--- src/rtl/dot_product_engine.sv ---
`default_nettype none
// ============================================================================
//  Module      : dot_product_engine
//  Description : Streams VECTOR_WIDTH operand pairs per vector from two
//                lock-step memories, accumulates the unsigned products and
//                hands each dot product downstream with a valid/ready hold.
//  Revision    : 1.0  initial release
// ============================================================================
module dot_product_engine #(
  parameter int DATA_WIDTH   = 8,
  parameter int VECTOR_WIDTH = 4,
  parameter int ADDR_WIDTH   = 4,
  parameter int RESULT_WIDTH = 2*DATA_WIDTH + $clog2(VECTOR_WIDTH)
) (
  input  logic                    clk,
  input  logic                    rst,
  input  logic                    start,
  input  logic [ADDR_WIDTH-1:0]   vec_count,
  output logic                    mem_rd_en,
  output logic [ADDR_WIDTH-1:0]   mem_rd_addr,
  input  logic [DATA_WIDTH-1:0]   mem_a_data,
  input  logic [DATA_WIDTH-1:0]   mem_b_data,
  output logic [RESULT_WIDTH-1:0] dot_product_result,
  output logic                    result_valid,
  input  logic                    result_ready,
  output logic                    processing_done,
  output logic                    busy
);

  localparam int                    ELEM_W    = (VECTOR_WIDTH > 1) ? $clog2(VECTOR_WIDTH) : 1;
  localparam logic [ELEM_W-1:0]     ELEM_LAST = ELEM_W'(VECTOR_WIDTH - 1);
  localparam logic [ADDR_WIDTH-1:0] BASE_STEP = ADDR_WIDTH'(VECTOR_WIDTH);

  typedef enum logic [2:0] {
    S_IDLE  = 3'd0,
    S_READ  = 3'd1,
    S_DRAIN = 3'd2,
    S_EMIT  = 3'd3,
    S_DONE  = 3'd4
  } state_t;

  state_t                  state_q, state_d;
  logic [ADDR_WIDTH-1:0]   cnt_q, cnt_d;      // latched vec_count
  logic [ADDR_WIDTH-1:0]   vidx_q, vidx_d;    // current vector index
  logic [ELEM_W-1:0]       elem_q, elem_d;    // element index within vector
  logic [ADDR_WIDTH-1:0]   base_q, base_d;    // base address of current vector
  logic [RESULT_WIDTH-1:0] acc_q, acc_d;
  logic [RESULT_WIDTH-1:0] result_q, result_d;
  logic                    rd_pend_q;         // read issued last cycle, data now present
  logic                    first_q;           // that read was element 0 of its vector

  logic [2*DATA_WIDTH-1:0] prod;
  logic [RESULT_WIDTH-1:0] sum;
  logic [ADDR_WIDTH:0]     vidx_next_ext;

  // Full-width unsigned product; the first product of a vector overwrites the accumulator
  assign prod = {{DATA_WIDTH{1'b0}}, mem_a_data} * {{DATA_WIDTH{1'b0}}, mem_b_data};
  assign sum  = first_q ? RESULT_WIDTH'(prod) : acc_q + RESULT_WIDTH'(prod);
  assign vidx_next_ext = {1'b0, vidx_q} + (ADDR_WIDTH+1)'(1);

  assign mem_rd_en          = (state_q == S_READ);
  assign mem_rd_addr        = (state_q == S_READ) ? base_q + ADDR_WIDTH'(elem_q) : '0;
  assign dot_product_result = result_q;
  assign result_valid       = (state_q == S_EMIT);
  assign processing_done    = (state_q == S_DONE);
  assign busy               = (state_q != S_IDLE);

  // Next-state and datapath update decode
  always_comb begin
    state_d  = state_q;
    cnt_d    = cnt_q;
    vidx_d   = vidx_q;
    elem_d   = elem_q;
    base_d   = base_q;
    acc_d    = acc_q;
    result_d = result_q;

    if (rd_pend_q) begin
      acc_d = sum;
    end

    case (state_q)
      S_IDLE: begin
        if (start) begin
          cnt_d   = vec_count;
          vidx_d  = '0;
          elem_d  = '0;
          acc_d   = '0;
          base_d  = '0;
          state_d = (vec_count == '0) ? S_DONE : S_READ;
        end
      end
      S_READ: begin
        elem_d = elem_q + ELEM_W'(1);
        if (elem_q == ELEM_LAST) begin
          elem_d  = '0;
          state_d = S_DRAIN;
        end
      end
      S_DRAIN: begin
        // Last product arrives this cycle; fold it straight into the result
        result_d = sum;
        state_d  = S_EMIT;
      end
      S_EMIT: begin
        if (result_ready) begin
          if (vidx_next_ext < {1'b0, cnt_q}) begin
            vidx_d  = vidx_q + ADDR_WIDTH'(1);
            base_d  = base_q + BASE_STEP;
            state_d = S_READ;
          end else begin
            state_d = S_DONE;
          end
        end
      end
      S_DONE: begin
        state_d = S_IDLE;
      end
      default: begin
        state_d = S_IDLE;
      end
    endcase
  end

  // State and datapath registers with synchronous reset
  always_ff @(posedge clk) begin
    if (rst) begin
      state_q   <= S_IDLE;
      cnt_q     <= '0;
      vidx_q    <= '0;
      elem_q    <= '0;
      base_q    <= '0;
      acc_q     <= '0;
      result_q  <= '0;
      rd_pend_q <= 1'b0;
      first_q   <= 1'b0;
    end else begin
      state_q   <= state_d;
      cnt_q     <= cnt_d;
      vidx_q    <= vidx_d;
      elem_q    <= elem_d;
      base_q    <= base_d;
      acc_q     <= acc_d;
      result_q  <= result_d;
      rd_pend_q <= (state_q == S_READ);
      first_q   <= (state_q == S_READ) && (elem_q == '0);
    end
  end

endmodule
`default_nettype wire
--- config.mk ---
export PLATFORM = asap7
export DESIGN_NAME = dot_product_engine
export DESIGN_NICKNAME = d
export VERILOG_FILES = /design/src/rtl/dot_product_engine.sv
export SDC_FILE = /design/constraint.sdc
export NUM_CORES = 1
export LEC_CHECK = 0
export BUFFER_PORTS_ARGS = -buffer_cell BUFx2_ASAP7_75t_R
export CAP_MARGIN = 10
export CORE_MARGIN = 1.5
export CORE_UTILIZATION = 40
export CORNER = BC
export DETAILED_ROUTE_END_ITERATION = 16
export MAX_ROUTING_LAYER = M5
export PLACE_DENSITY_LB_ADDON = 0.2
export SLEW_MARGIN = 25
export SYNTH_ARGS = -nofsm -noshare
export SYNTH_HDL_FRONTEND = slang
export SYNTH_SLANG_ARGS = --single-unit
--- constraint.sdc ---
# times in ps, capacitances in fF
create_clock -name clk -period 870 [get_ports clk]
set_input_delay 174 -clock clk [delete_from_list [all_inputs] [get_ports clk]]
set_output_delay 174 -clock clk [all_outputs]
set_load 1 [all_outputs]
# Yosys cells after proc, flatten, opt, wreduce, memory -nomap -nowiden
# Cells that the tools add are included.
# classes
muxes	21
n_eq_ne	9
add_sub_neg	6
n_reduce_logical	11
magnitude_cmp	1
multipliers	1
# op_table
operator	count
two-way mux 18 bit	4
two-way mux 4 bit	6
adder 18 x 16 -> 18 bit	1
multiplier 8 x 8 -> 16 bit	1
one-hot mux 4 bit (2 select lines)	2
two-way mux 3 bit	5
one-hot mux 3 bit (4 select lines)	1
equality test 3 x 2 -> 1 bit (second input constant)	2
inequality test 2 x 1 -> 1 bit (second input constant)	3
adder 4 x 1 -> 5 bit (second input constant)	1
less-than comparator 5 x 4 -> 1 bit	1
adder 4 x 1 -> 4 bit (second input constant)	1
adder 4 x 2 -> 4 bit	1
adder 4 x 3 -> 4 bit (second input constant)	1
logical NOT 4 bit	1
two-way mux 2 bit	2
one-hot mux 2 bit (2 select lines)	1
AND reduction 2 bit	2
AND reduction 4 bit	1
nonzero test 2 bit	2
equality test 3 x 1 -> 1 bit (second input constant)	1
equality test 3 bit (second input constant)	1
logical NOT 3 bit	1
AND reduction 3 bit	1
6 further kinds	6
# totals
inputBits	24
ff_bits	55
elab_cells	58

# Logic depth before layout (Yosys ltp)
# Gate-level depths: netlist of run 1.
# depth
ltp_word	6
ltp_mapped	23
depth_no_buf	22

# Worst setup path before layout of run 1
# Ideal clock, no wire load.
# synth_timing
path_kind	in2reg
start	input mem_a_data[1]
end	register result_q[15] (netlist: dot_product_result[15])
path_stages	22
path_slack_ps	140.0
n_path_buf	1
required_ps	860.8
arrival_ps	720.8
path_cell_list	BUFx2 > AND2x2 > AND3x1 > FAx1 > XOR2x2 > FAx1 > INVx1 > FAx1 > INVx1 > FAx1 > INVx1 > FAx1 > FAx1 > INVx1 > MAJx2 > MAJx2 > OA22x2 > AO222x2 > AO222x2 > AND4x1 > OA211x2 > AO221x1
# synth_between
elab_chain_len	3
# synth_rtl
item	line_no	rtl
start, declared	21	input logic [DATA_WIDTH-1:0] mem_a_data,
multiplier 8 x 8 -> 16 bit (*)	57	assign prod = {{DATA_WIDTH{1'b0}}, mem_a_data} * {{DATA_WIDTH{1'b0}}, mem_b_data};
adder 18 x 16 -> 18 bit	58	assign sum = first_q ? RESULT_WIDTH'(prod) : acc_q + RESULT_WIDTH'(prod);
two-way mux 18 bit (*)	58	
end signal, assigned	144	result_q <= result_d;
end, declared	48	logic [RESULT_WIDTH-1:0] result_q, result_d;
# Mark *: on every way between the ends. The rest lies on a longest branch, timed or not.
# A chain may end at the register's enable or synchronous reset.

# Worst setup path in the final report of run 1
# layout_timing
start	input mem_a_data[2]
end	register result_q[17] (netlist: dot_product_result[17])
# layout_between
elab_chain_len	3
# layout_rtl
item	line_no
multiplier 8 x 8 -> 16 bit	57
adder 18 x 16 -> 18 bit	58
two-way mux 18 bit	58
# No other way between the ends.

==> results of run 1 <==
worst max-delay path by stage:
| stage | start | depth (start not counted) | endpoint | slack, ps |
|---|---|---|---|---|
| after global placement | mem_a_data[2] | 19 | dot_product_result[17] | 92 |
| after global routing | mem_a_data[2] | 19 | dot_product_result[17] | 119 |
| final | mem_a_data[2] | 19 | dot_product_result[17] | 140 |
| after CTS | mem_a_data[2] | 19 | dot_product_result[17] | 139 |
| after detailed placement | mem_a_data[2] | 19 | dot_product_result[17] | 82 |
| after floorplan | mem_a_data[1] | 22 | dot_product_result[15] | 140 |
flip-flops by register name, indices dropped and copies added (netlist names), 2 cells and up:
signal              flops
base_q                  2
elem_q                  2
dot_product_result     18
cnt_q                   4
state_q                 3
vidx_q                  4
acc_q                  18
cell usage after synthesis, drive strengths merged (21+ instances only):
library cell  number  area, um2
AND2              86       7.58
AO21              28       2.45
BUF               35       2.97
DFFHQN            53       15.5
FA                40       8.16
INV              105       4.59
MAJ               21       2.76
NAND2             56       4.90
NOR2              31       2.71
OA211             40       4.67
XNOR2             41       6.65
placed cells by master (no fill, tap or decap), types with 2 or more instances in the layout:
master,count
OA22x2,4
OA211x2,40
OAI22x1,5
AO22x1,2
OA21x2,20
OR3x1,15
OR2x2,10
BUFx4,5
NAND2x1,56
AOI221x1,2
AO222x2,2
AO211x2,4
XOR2x2,20
AO32x1,3
BUFx2,49
OA222x2,5
DFFHQNx1,53
XNOR2x2,36
AND3x1,17
XNOR2x1,5
INVx1,105
AOI211x1,4
FAx1,40
AND4x1,10
AND2x2,85
AOI21x1,12
NOR2x1,31
MAJx2,21
OR4x1,3
OAI21x1,8
AO221x1,6
OA31x2,4
AO21x1,28
cell type report:
class | count | area, um2
Clock buffer | 7 | 1.06
Clock inverter | 1 | 0.0729
Multi-Input combinational cell | 505 | 60.4
Inverter | 105 | 4.59
Tap cell | 106 | 3.09
Fill cell | 1043 | 118
Sequential cell | 53 | 15.5
Timing Repair Buffer | 50 | 3.66
worst register-to-register path, stage delays in order (launching register included):
cell,delay [ps]
DFFHQNx1,48
NOR2x1,20
FAx1,26
MAJx2,29
MAJx2,22
FAx1,18
INVx1,14
FAx1,18
INVx1,14
FAx1,18
INVx1,19
MAJx2,26
MAJx2,26
OA22x2,23
AO222x2,32
AO222x2,30
AND4x1,18
OAI21x1,13
AO221x1,26
power breakdown:
part           switching [mW]  internal [mW]  leakage [nW]
logic                   0.285          0.285          51.5
registers              0.0310          0.133          8.68
clock network          0.0318         0.0326         0.973
total                   0.348          0.451          61.2
cells by family after synthesis:
group / after synthesis / synth area share (%)
AND/OR/NAND/NOR: 230 / 24.5
buffers and inverters: 140 / 9.07
AO/OA/AOI/OAI: 153 / 23.0
adder cells (fa/ha/maj): 61 / 13.1
flip-flops: 53 / 18.5
XOR/XNOR: 61 / 11.8
stage by stage:
stage / utilization, % / hold slack (ps)
global route: 42.8 / 45.1
detailed placement: 42.3 / 42.4
CTS: 42.8 / 42.9
floorplan: - / 40.1
global placement: 42.3 / 42.5
finish: 42.8 / 42.6
routing by layer:
metal,vias up,share of wire [%],track usage (%)
M7,-,0,-
M6,0,0,-
M3,187,51,12.5
M4,37,4.7,0.992
M2,3137,42,14.0
M1,2258,-,-
M5,0,2.2,1.16
==> key figures, run 1 <==
STA
  • Final slew viol count: 0
  • Final hold vios: 0
  • Setup Skew: about 3.1 ps
  • RSZ-0062 raised after global routing: no
  • Post-layout minimum cycle time: 730 ps
  • Slew @ Worst Pin: 178 ps
  • Total negative slack: 0 ps
  • Fmax: 1370 MHz
  • Worst Setup Slack, final: 140 ps
  • Final setup violating endpoints: 0
  • Period utilization: 83.9%
  • Worst slew margin relative to its limit: 44.5%

CTS
  • Clock root cell: BUFx4
  • Setup Fix Bufs, Post-CTS: 0
  • TritonCTS clock tree: done
  • CTS max path bufs: 2
  • Worst skew pair latency: 45 ps
  • H-tree levels: 2
  • Worst-path clk slew: 23 ps
  • # hold bufs at CTS: 0
  • Post_cts resized: 0
  • Clk sink count: 53
  • CTS Buf Count: 5

Critical path
  • R2R Path End: dot_product_result[15]
  • FF-to-FF setup slack: between 400 and 500 ps
  • Startpoint Class: primary input
  • Most used cell, CP: FAx1
  • Data required, critical path: approximately 910 ps
  • CP max FO: 13
  • R2R depth: 18
  • Crit-path cells: BUFx2 -> AND2x2 -> FAx1 -> INVx1 -> FAx1 -> INVx1 -> FAx1 -> INVx1 -> FAx1 -> OA222x2 -> OAI21x1 -> OA211x2 -> OA31x2 -> MAJx2 -> XOR2x2 -> OA222x2 -> OA31x2 -> AO22x2 -> AO221x1
  • CP max-delay cell: FAx1
  • Worst Path Buf+Inv: 4
  • Critical path type: primary input to register
  • Crit path DAT: between 700 and 800 ps
  • CP delay by family, top: adder cells
  • Reg-to-reg startpoint: acc_q[0]
  • Worst Setup End Kind: register
  • CP max stage delay: 120 ps

Global route
  • GRT Residual Overflow: 0
  • Vias in the first global route: 5,414
  • Tot GR Track Use: approximately 7.7%
  • Pin count of the biggest net entering global routing: 31
  • First-pass GRT wire length: 2490 um

Floorplan
  • Die height: approximately 17 um
  • Cell Rows: 53
  • Horiz. Die Dim: 17.4 um
  • Initial Util: 40.4%
  • Core Region: 206 um2
  • I/O Pins: 50
  • Die area: 304 um2

Worst hold path
  • Hold path startpoint: elem_q[0]
  • Worst Hold Class: register to register
  • WHS Endpoint: first_q
  • Worst hold stages: 1

Place
  • Dpl ws: 81.9 ps
  • Final Wtd Congestion: 0.601
  • Post-DP Area: 87.2 um2
  • Hpwl dp: about 1200 um
  • PortBufs: 49
  • Placed insts: roughly 820

Route
  • Drt drc: 0
  • M3 wire len: between 700 and 800 um
  • Antenna viol nets, final: 0
  • Vias post-DR: 5,619
  • Via density: ~6.8
  • WL per Instance: ~1.8 um
  • Routed WL: between 1000 and 1500 um
  • Initial DRT Pass Iterations: 4
  • Length of routed M4 wiring: 69 um
  • Wl on M2: 628 um
  • DRT iter0 DRCs: around 130

Logic synthesis
  • Warnings, synthesis: 1
  • Distinct cells, synth: 41
  • Post-Syn Nets: 762
  • Primary FF master, synth: DFFHQNx1
  • Post-Syn Area: 83.5 um2
  • Synthesis-stage register bit count: 53
  • Syn Area/Cell: 0.120 um2
  • Ys async rst share: 0%
  • Mapped Cells: 698
  • Sequential area share after synthesis: between 10% and 20%

Pwr
  • P_leak: around 61 nW
  • Maximum vdd drop: approximately 1.8 mV
  • Total power divided by cell area: 9040 nW/um2
  • Power Total: 0.799 mW

Final layout
  • Non-Filler Instances: 827
  • Nets: between 700 and 800
  • Inserted Diodes: 0
  • Share of layout cells above drive strength 1: 43.4%
  • Design Area, Final: a little under 90 um2
  • Synth-to-layout area growth: 5.89%

Run status
  • Status: finished clean

Flow run
  • Max-cap viol count: 0
Note: power is estimated with default switching activity, not from simulation.
==> run 2: changes to the inputs <==
clock period = 740 ps   (was 870 ps; I/O delays follow)
==> key figures, run 2 (synthesis results as in run 1) <==
Route
  • Via density: 6.66 (was 6.79)
  • Length of routed M4 wiring: 56 um (was 69 um)
  • Drt drc: 0 (unchanged)
  • DRT iter0 DRCs: 132 (unchanged)
  • Antenna viol nets, final: 0 (unchanged)
  • Vias post-DR: 5,566 (was 5,619)
  • WL per Instance: 1.75 um (was 1.79 um)
  • Routed WL: 1460 um (was 1480 um)
  • Initial DRT Pass Iterations: 4 (unchanged)
  • Wl on M2: 629 um (was 628 um)
  • M3 wire len: 744 um (was 752 um)

Global route
  • Pin count of the biggest net entering global routing: 31 (unchanged)
  • Vias in the first global route: 5,399 (was 5,414)
  • GRT Residual Overflow: 0 (unchanged)
  • First-pass GRT wire length: 2470 um (was 2490 um)
  • Tot GR Track Use: 7.66% (was 7.74%)

Floorplan
  • Die height: 17.4 um (unchanged)
  • Die area: 304 um2 (unchanged)
  • Initial Util: 40.4% (unchanged)
  • Horiz. Die Dim: 17.4 um (unchanged)
  • I/O Pins: 50 (unchanged)
  • Core Region: 206 um2 (unchanged)
  • Cell Rows: 53 (unchanged)

STA
  • Fmax: 1490 MHz
  • Post-layout minimum cycle time: roughly 670 ps
  • Period utilization: slightly above 90%
  • RSZ-0062 raised after global routing: no (unchanged)
  • WHS: 43.3 ps (was 42.6 ps)
  • Final setup violating endpoints: 0 (unchanged)
  • Slew @ Worst Pin: 179 ps (was 178 ps)
  • Total negative slack: 0 ps (unchanged)
  • Setup Skew: 4.15 ps (was 3.14 ps)
  • Worst slew margin relative to its limit: 43.9% (was 44.5%)
  • Final slew viol count: 0 (unchanged)
  • Final hold vios: 0 (unchanged)

Run status
  • Status: finished clean (unchanged)

Pwr
  • Maximum vdd drop: 2.46 mV (was 1.84 mV)
  • P_leak: 61.6 nW (was 61.2 nW)
  • Total power divided by cell area: 10,500 nW/um2 (was 9040 nW/um2)

Final layout
  • Nets: 793 (was 784)
  • Share of layout cells above drive strength 1: 44.1% (was 43.4%)
  • Inserted Diodes: 0 (unchanged)
  • Fillers: 1,055 (was 1,043)
  • Commonest non-fill, non-tap cell in the layout: INVx1 (unchanged)
  • Synth-to-layout area growth: 6.83% (was 5.89%)
  • Design Area, Final: 89.2 um2 (was 88.4 um2)
  • Commonest cells after routing, fill and taps aside: INVx1, AND2x2, NAND2x1, DFFHQNx1, BUFx2 (unchanged)

Critical path
  • Crit path DAT: 706 ps (was 767 ps)
  • Crit-path cells: BUFx2 -> AND2x2 -> AND3x1 -> FAx1 -> XOR2x2 -> FAx1 -> INVx1 -> FAx1 -> INVx1 -> FAx1 -> INVx1 -> FAx1 -> FAx1 -> INVx1 -> MAJx2 -> MAJx2 -> OA22x2 -> AO222x2 -> AO222x2 -> AND4x1 -> OAI21x1 -> AO221x1 (was BUFx2 -> AND2x2 -> FAx1 -> INVx1 -> FAx1 -> INVx1 -> FAx1 -> INVx1 -> FAx1 -> OA222x2 -> OAI21x1 -> OA211x2 -> OA31x2 -> MAJx2 -> XOR2x2 -> OA222x2 -> OA31x2 -> AO22x2 -> AO221x1)
  • CP max FO: 8 (was 13)
  • CP max-delay cell: FAx1 (unchanged)
  • Setup crit start: mem_b_data[3] (was mem_a_data[2])
  • Critical path type: primary input to register (unchanged)
  • R2R depth: 18 (unchanged)
  • Most used cell, CP: FAx1 (unchanged)
  • FF-to-FF setup slack: 300 ps (was 423 ps)
  • Data required, critical path: 776 ps (was 907 ps)
  • Reg-to-reg startpoint: acc_q[0] (unchanged)
  • R2R Path End: dot_product_result[15] (unchanged)
  • Startpoint Class: primary input (unchanged)
  • Worst Setup End Kind: register (unchanged)
  • CP max stage delay: 67 ps (was 120 ps)

Place
  • PortBufs: 49 (unchanged)
  • Final Wtd Congestion: 0.589 (was 0.601)
  • Hpwl dp: 1200 um (was 1210 um)
  • Post-DP Area: 88.0 um2 (was 87.2 um2)

Worst hold path
  • Hold path startpoint: elem_q[0] (unchanged)
  • WHS Endpoint: first_q (unchanged)
  • Worst Hold Class: register to register (unchanged)
  • Worst hold stages: 1 (unchanged)

CTS
  • H-tree levels: 2 (unchanged)
  • Setup Fix Bufs, Post-CTS: 0 (unchanged)
  • CTS Buf Count: 5 (unchanged)
  • Clk sink count: 53 (unchanged)
  • Post_cts resized: 0 (unchanged)
  • CTS max path bufs: 2 (unchanged)
  • TritonCTS clock tree: done (unchanged)
  • Worst-path clk slew: 22 ps (was 23 ps)
  • Clock root cell: BUFx4 (unchanged)
  • # hold bufs at CTS: 0 (unchanged)
  • Worst skew pair latency: 46 ps (was 45 ps)

Flow run
  • Max-cap viol count: 0 (unchanged)
## run 2: final cells by class
type / count / area [um2] / area share [%]
Clock buffer: 6 / 0.744 / 0.834
Multi-Input combinational cell: 505 / 60.4 / 67.8
Sequential cell: 53 / 15.5 / 17.3
Clock inverter: 2 / 0.394 / 0.442
Tap cell: 106 / 3.09 / 3.47
Inverter: 105 / 4.59 / 5.15
Timing Repair Buffer: 59 / 4.45 / 4.99
## run 2: critical path: cells and delay by family
family          cells  cell delay (ps)
compound gates      5              121
xor+xnor            1               33
simple gates        3               62
fa+ha+maj           8              262
buf+inv             5               76
## run 2: how the worst max path moves through the flow
stage | end | slack [ps] | depth (start not counted)
2_1_floorplan | dot_product_result[15] | 36 | 22
3_3_place_gp | dot_product_result[15] | 17 | 22
3_5_place_dp | dot_product_result[15] | 14 | 22
4_1_cts | dot_product_result[15] | 69 | 22
5_1_grt | dot_product_result[16] | 46 | 23
6_report | dot_product_result[15] | 70 | 22
## run 2: report_power, final
part | total (mW) | switching (mW) | internal [mW]
logic | 0.677 | 0.336 | 0.340
clock network | 0.0669 | 0.0392 | 0.0277
registers | 0.193 | 0.0363 | 0.157
## run 2: routing by layer
metal / vias to the layer above / part of all wire [%] / global-route usage, %
M1: 2277 / - / -
M2: 3101 / 43 / 13.7
M3: 157 / 51 / 12.6
M4: 31 / 3.8 / 0.837
M5: 0 / 2.2 / 1.12
M6: 0 / 0 / -
M7: - / 0 / -
## run 2: stage by stage
stage / instances / util, % / setup WS [ps] / total power, mW
finish: 836 / 43.2 / 70.2 / 0.937
global route: 836 / 43.2 / 46.1 / 0.977
CTS: 836 / 43.2 / 69.1 / 0.943
detailed placement: 828 / 42.7 / 13.7 / 0.879
global placement: 828 / 42.7 / 17.4 / 0.875
floorplan: 698 / - / 36.0 / 0.810
==> run 3: changes to the inputs <==
CTS_BUF_LIST = BUFx4_ASAP7_75t_R   (was unset)
clock period = 590 ps   (was 740 ps; I/O delays follow)
==> key figures, run 3 (synthesis results as in run 1) <==
STA
  • Final hold vios: 0 (unchanged)
  • WHS: 42.2 ps (was 43.3 ps)
  • Fmax: 1680 MHz
  • Final slew viol count: 0 (unchanged)
  • RSZ-0062 raised after global routing: yes (was no)
  • Setup Skew: 3.26 ps (was 4.15 ps)
  • Final setup violating endpoints: 6 (was 0)
  • Total negative slack: -16.2 ps (was 0 ps)
  • Worst slew margin relative to its limit: 44.6% (was 43.9%)
  • Post-layout minimum cycle time: 596 ps
  • Worst Setup Slack, final: -6.19 ps (was 70.2 ps)
  • Slew @ Worst Pin: 177 ps (was 179 ps)
  • Period utilization: 101%

Critical path
  • Worst Setup End Kind: register (unchanged)
  • Startpoint Class: primary input (unchanged)
  • Critical path type: primary input to register (unchanged)
  • CP max FO: 5 (was 8)
  • Data required, critical path: 634 ps (was 776 ps)
  • Crit path DAT: 640 ps (was 706 ps)

Place
  • Final Wtd Congestion: 0.594 (was 0.589)
  • Dpl ws: -72.4 ps (was 13.7 ps)
  • PortBufs: 49 (unchanged)
  • Placed insts: 904 (was 828)
  • Hpwl dp: 1250 um (was 1200 um)

Route
  • Via density: 6.42 (was 6.66)
  • WL per Instance: 1.63 um (was 1.75 um)
  • Routed WL: 1500 um (was 1460 um)
  • DRT iter0 DRCs: 98 (was 132)
  • Initial DRT Pass Iterations: 4 (unchanged)
  • Drt drc: 0 (unchanged)
  • Vias post-DR: 5,914 (was 5,566)
  • Antenna viol nets, final: 0 (unchanged)

Final layout
  • Non-Filler Instances: 921 (was 836)
  • Share of layout cells above drive strength 1: 50.2% (was 44.1%)
  • Nets: 878 (was 793)
  • Inserted Diodes: 0 (unchanged)
  • Synth-to-layout area growth: 16.6% (was 6.83%)
  • Commonest cells after routing, fill and taps aside: INVx1, BUFx3, AND2x2, NAND2x1, DFFHQNx1 (was INVx1, AND2x2, NAND2x1, DFFHQNx1, BUFx2)
  • Commonest non-fill, non-tap cell in the layout: INVx1 (unchanged)

CTS
  • CTS Buf Count: 5 (unchanged)
  • TritonCTS clock tree: done (unchanged)
  • Clock root cell: BUFx4 (unchanged)
  • Worst-path clk slew: 22 ps (about the same)
  • # hold bufs at CTS: 0 (unchanged)
  • CTS max path bufs: 2 (unchanged)
  • H-tree levels: 2 (unchanged)
  • Clk sink count: 53 (unchanged)
  • Worst skew pair latency: 46 ps (about the same)

Flow run
  • Max-cap viol count: 0 (unchanged)

Pwr
  • Total power divided by cell area: 13,100 nW/um2 (was 10,500 nW/um2)
  • Power Total: 1.28 mW (was 0.937 mW)
  • P_leak: 69.9 nW (was 61.6 nW)
  • Maximum vdd drop: 3.33 mV (was 2.46 mV)

Worst hold path
  • Worst Hold Class: register to register (unchanged)

Global route
  • Tot GR Track Use: 7.93% (was 7.66%)
  • Pin count of the biggest net entering global routing: 31 (unchanged)
  • First-pass GRT wire length: 2570 um (was 2470 um)
  • GRT Residual Overflow: 0 (unchanged)
  • Vias in the first global route: 5,811 (was 5,399)

Run status
  • Violated checks: setup timing
  • Status: complete, but fails checks (was finished clean)

Floorplan
  • Cell Rows: 53 (unchanged)
  • Core Region: 206 um2 (unchanged)
  • Horiz. Die Dim: 17.4 um (unchanged)
  • Initial Util: 40.4% (unchanged)
  • I/O Pins: 50 (unchanged)
  • Die height: 17.4 um (unchanged)
  • Die area: 304 um2 (unchanged)
[run 3: cell count changes in the layout (fill, tap and decap cells not counted), sizes merged]
cell     delta
INV         +2
CKINVDC     -1
BUF        +84
[run 3: stage by stage]
stage	cell area (um2)	utilization, %
after global placement	95.4	46.3
after floorplan	84.2	-
final	97.3	47.2
after CTS	97.1	47.0
after detailed placement	95.4	46.3
after global routing	97.3	47.2
[run 3: report_power, final]
part           switching (mW)  internal, mW
sequential             0.0453         0.197
combinational           0.443         0.523
clock                  0.0473        0.0228
total                   0.536         0.742
[run 3: area by class of cell]
class                           instances  area, um2
Fill cell                            1059        109
Timing Repair Buffer                  144       12.6
Clock buffer                            5      0.510
Inverter                              105       4.59
Multi-Input combinational cell        505       60.9
Sequential cell                        53       15.5
Tap cell                              106       3.09
Clock inverter                          3      0.204
[run 3: final timing paths]
| check | cells past startpoint | from | slack (ps) | endpoint |
|---|---|---|---|---|
| worst min register to register | 1 | elem_q[0] | 42 | first_q |
| worst max register to register | 18 | acc_q[0] | 160 | dot_product_result[15] |
| worst min-delay path | 1 | elem_q[0] | 42 | first_q |
| worst max-delay path | 22 | mem_a_data[1] | -6 | dot_product_result[15] |
[run 3: per-layer routing]
layer	GRT usage (%)	vias to the layer above	wire, um
M2	13.8	3242	607
M4	0.940	38	67
M1	-	2446	-
M6	-	0	0
M7	-	-	0
M5	1.28	0	35
M3	13.3	188	790
[run 3: worst max-delay path, cell delays in order]
cell and delay [ps]:
BUFx12f 9, AND2x4 14, AND3x4 19, FAx1 42
XOR2x2 34, FAx1 27, INVx1 12, FAx1 17
INVx1 13, FAx1 21, INVx1 14, FAx1 61
FAx1 25, INVx1 17, MAJx2 23, MAJx2 25
OA22x2 20, AO222x2 31, AO222x2 31, AND4x1 16
OA211x2 23, AO221x1 23
[run 3: repair_timing]
action,CTS,global route
resized for setup,10,0
setup buffers,6,3
setup endpoints to repair,13,15
pin swaps,12,12
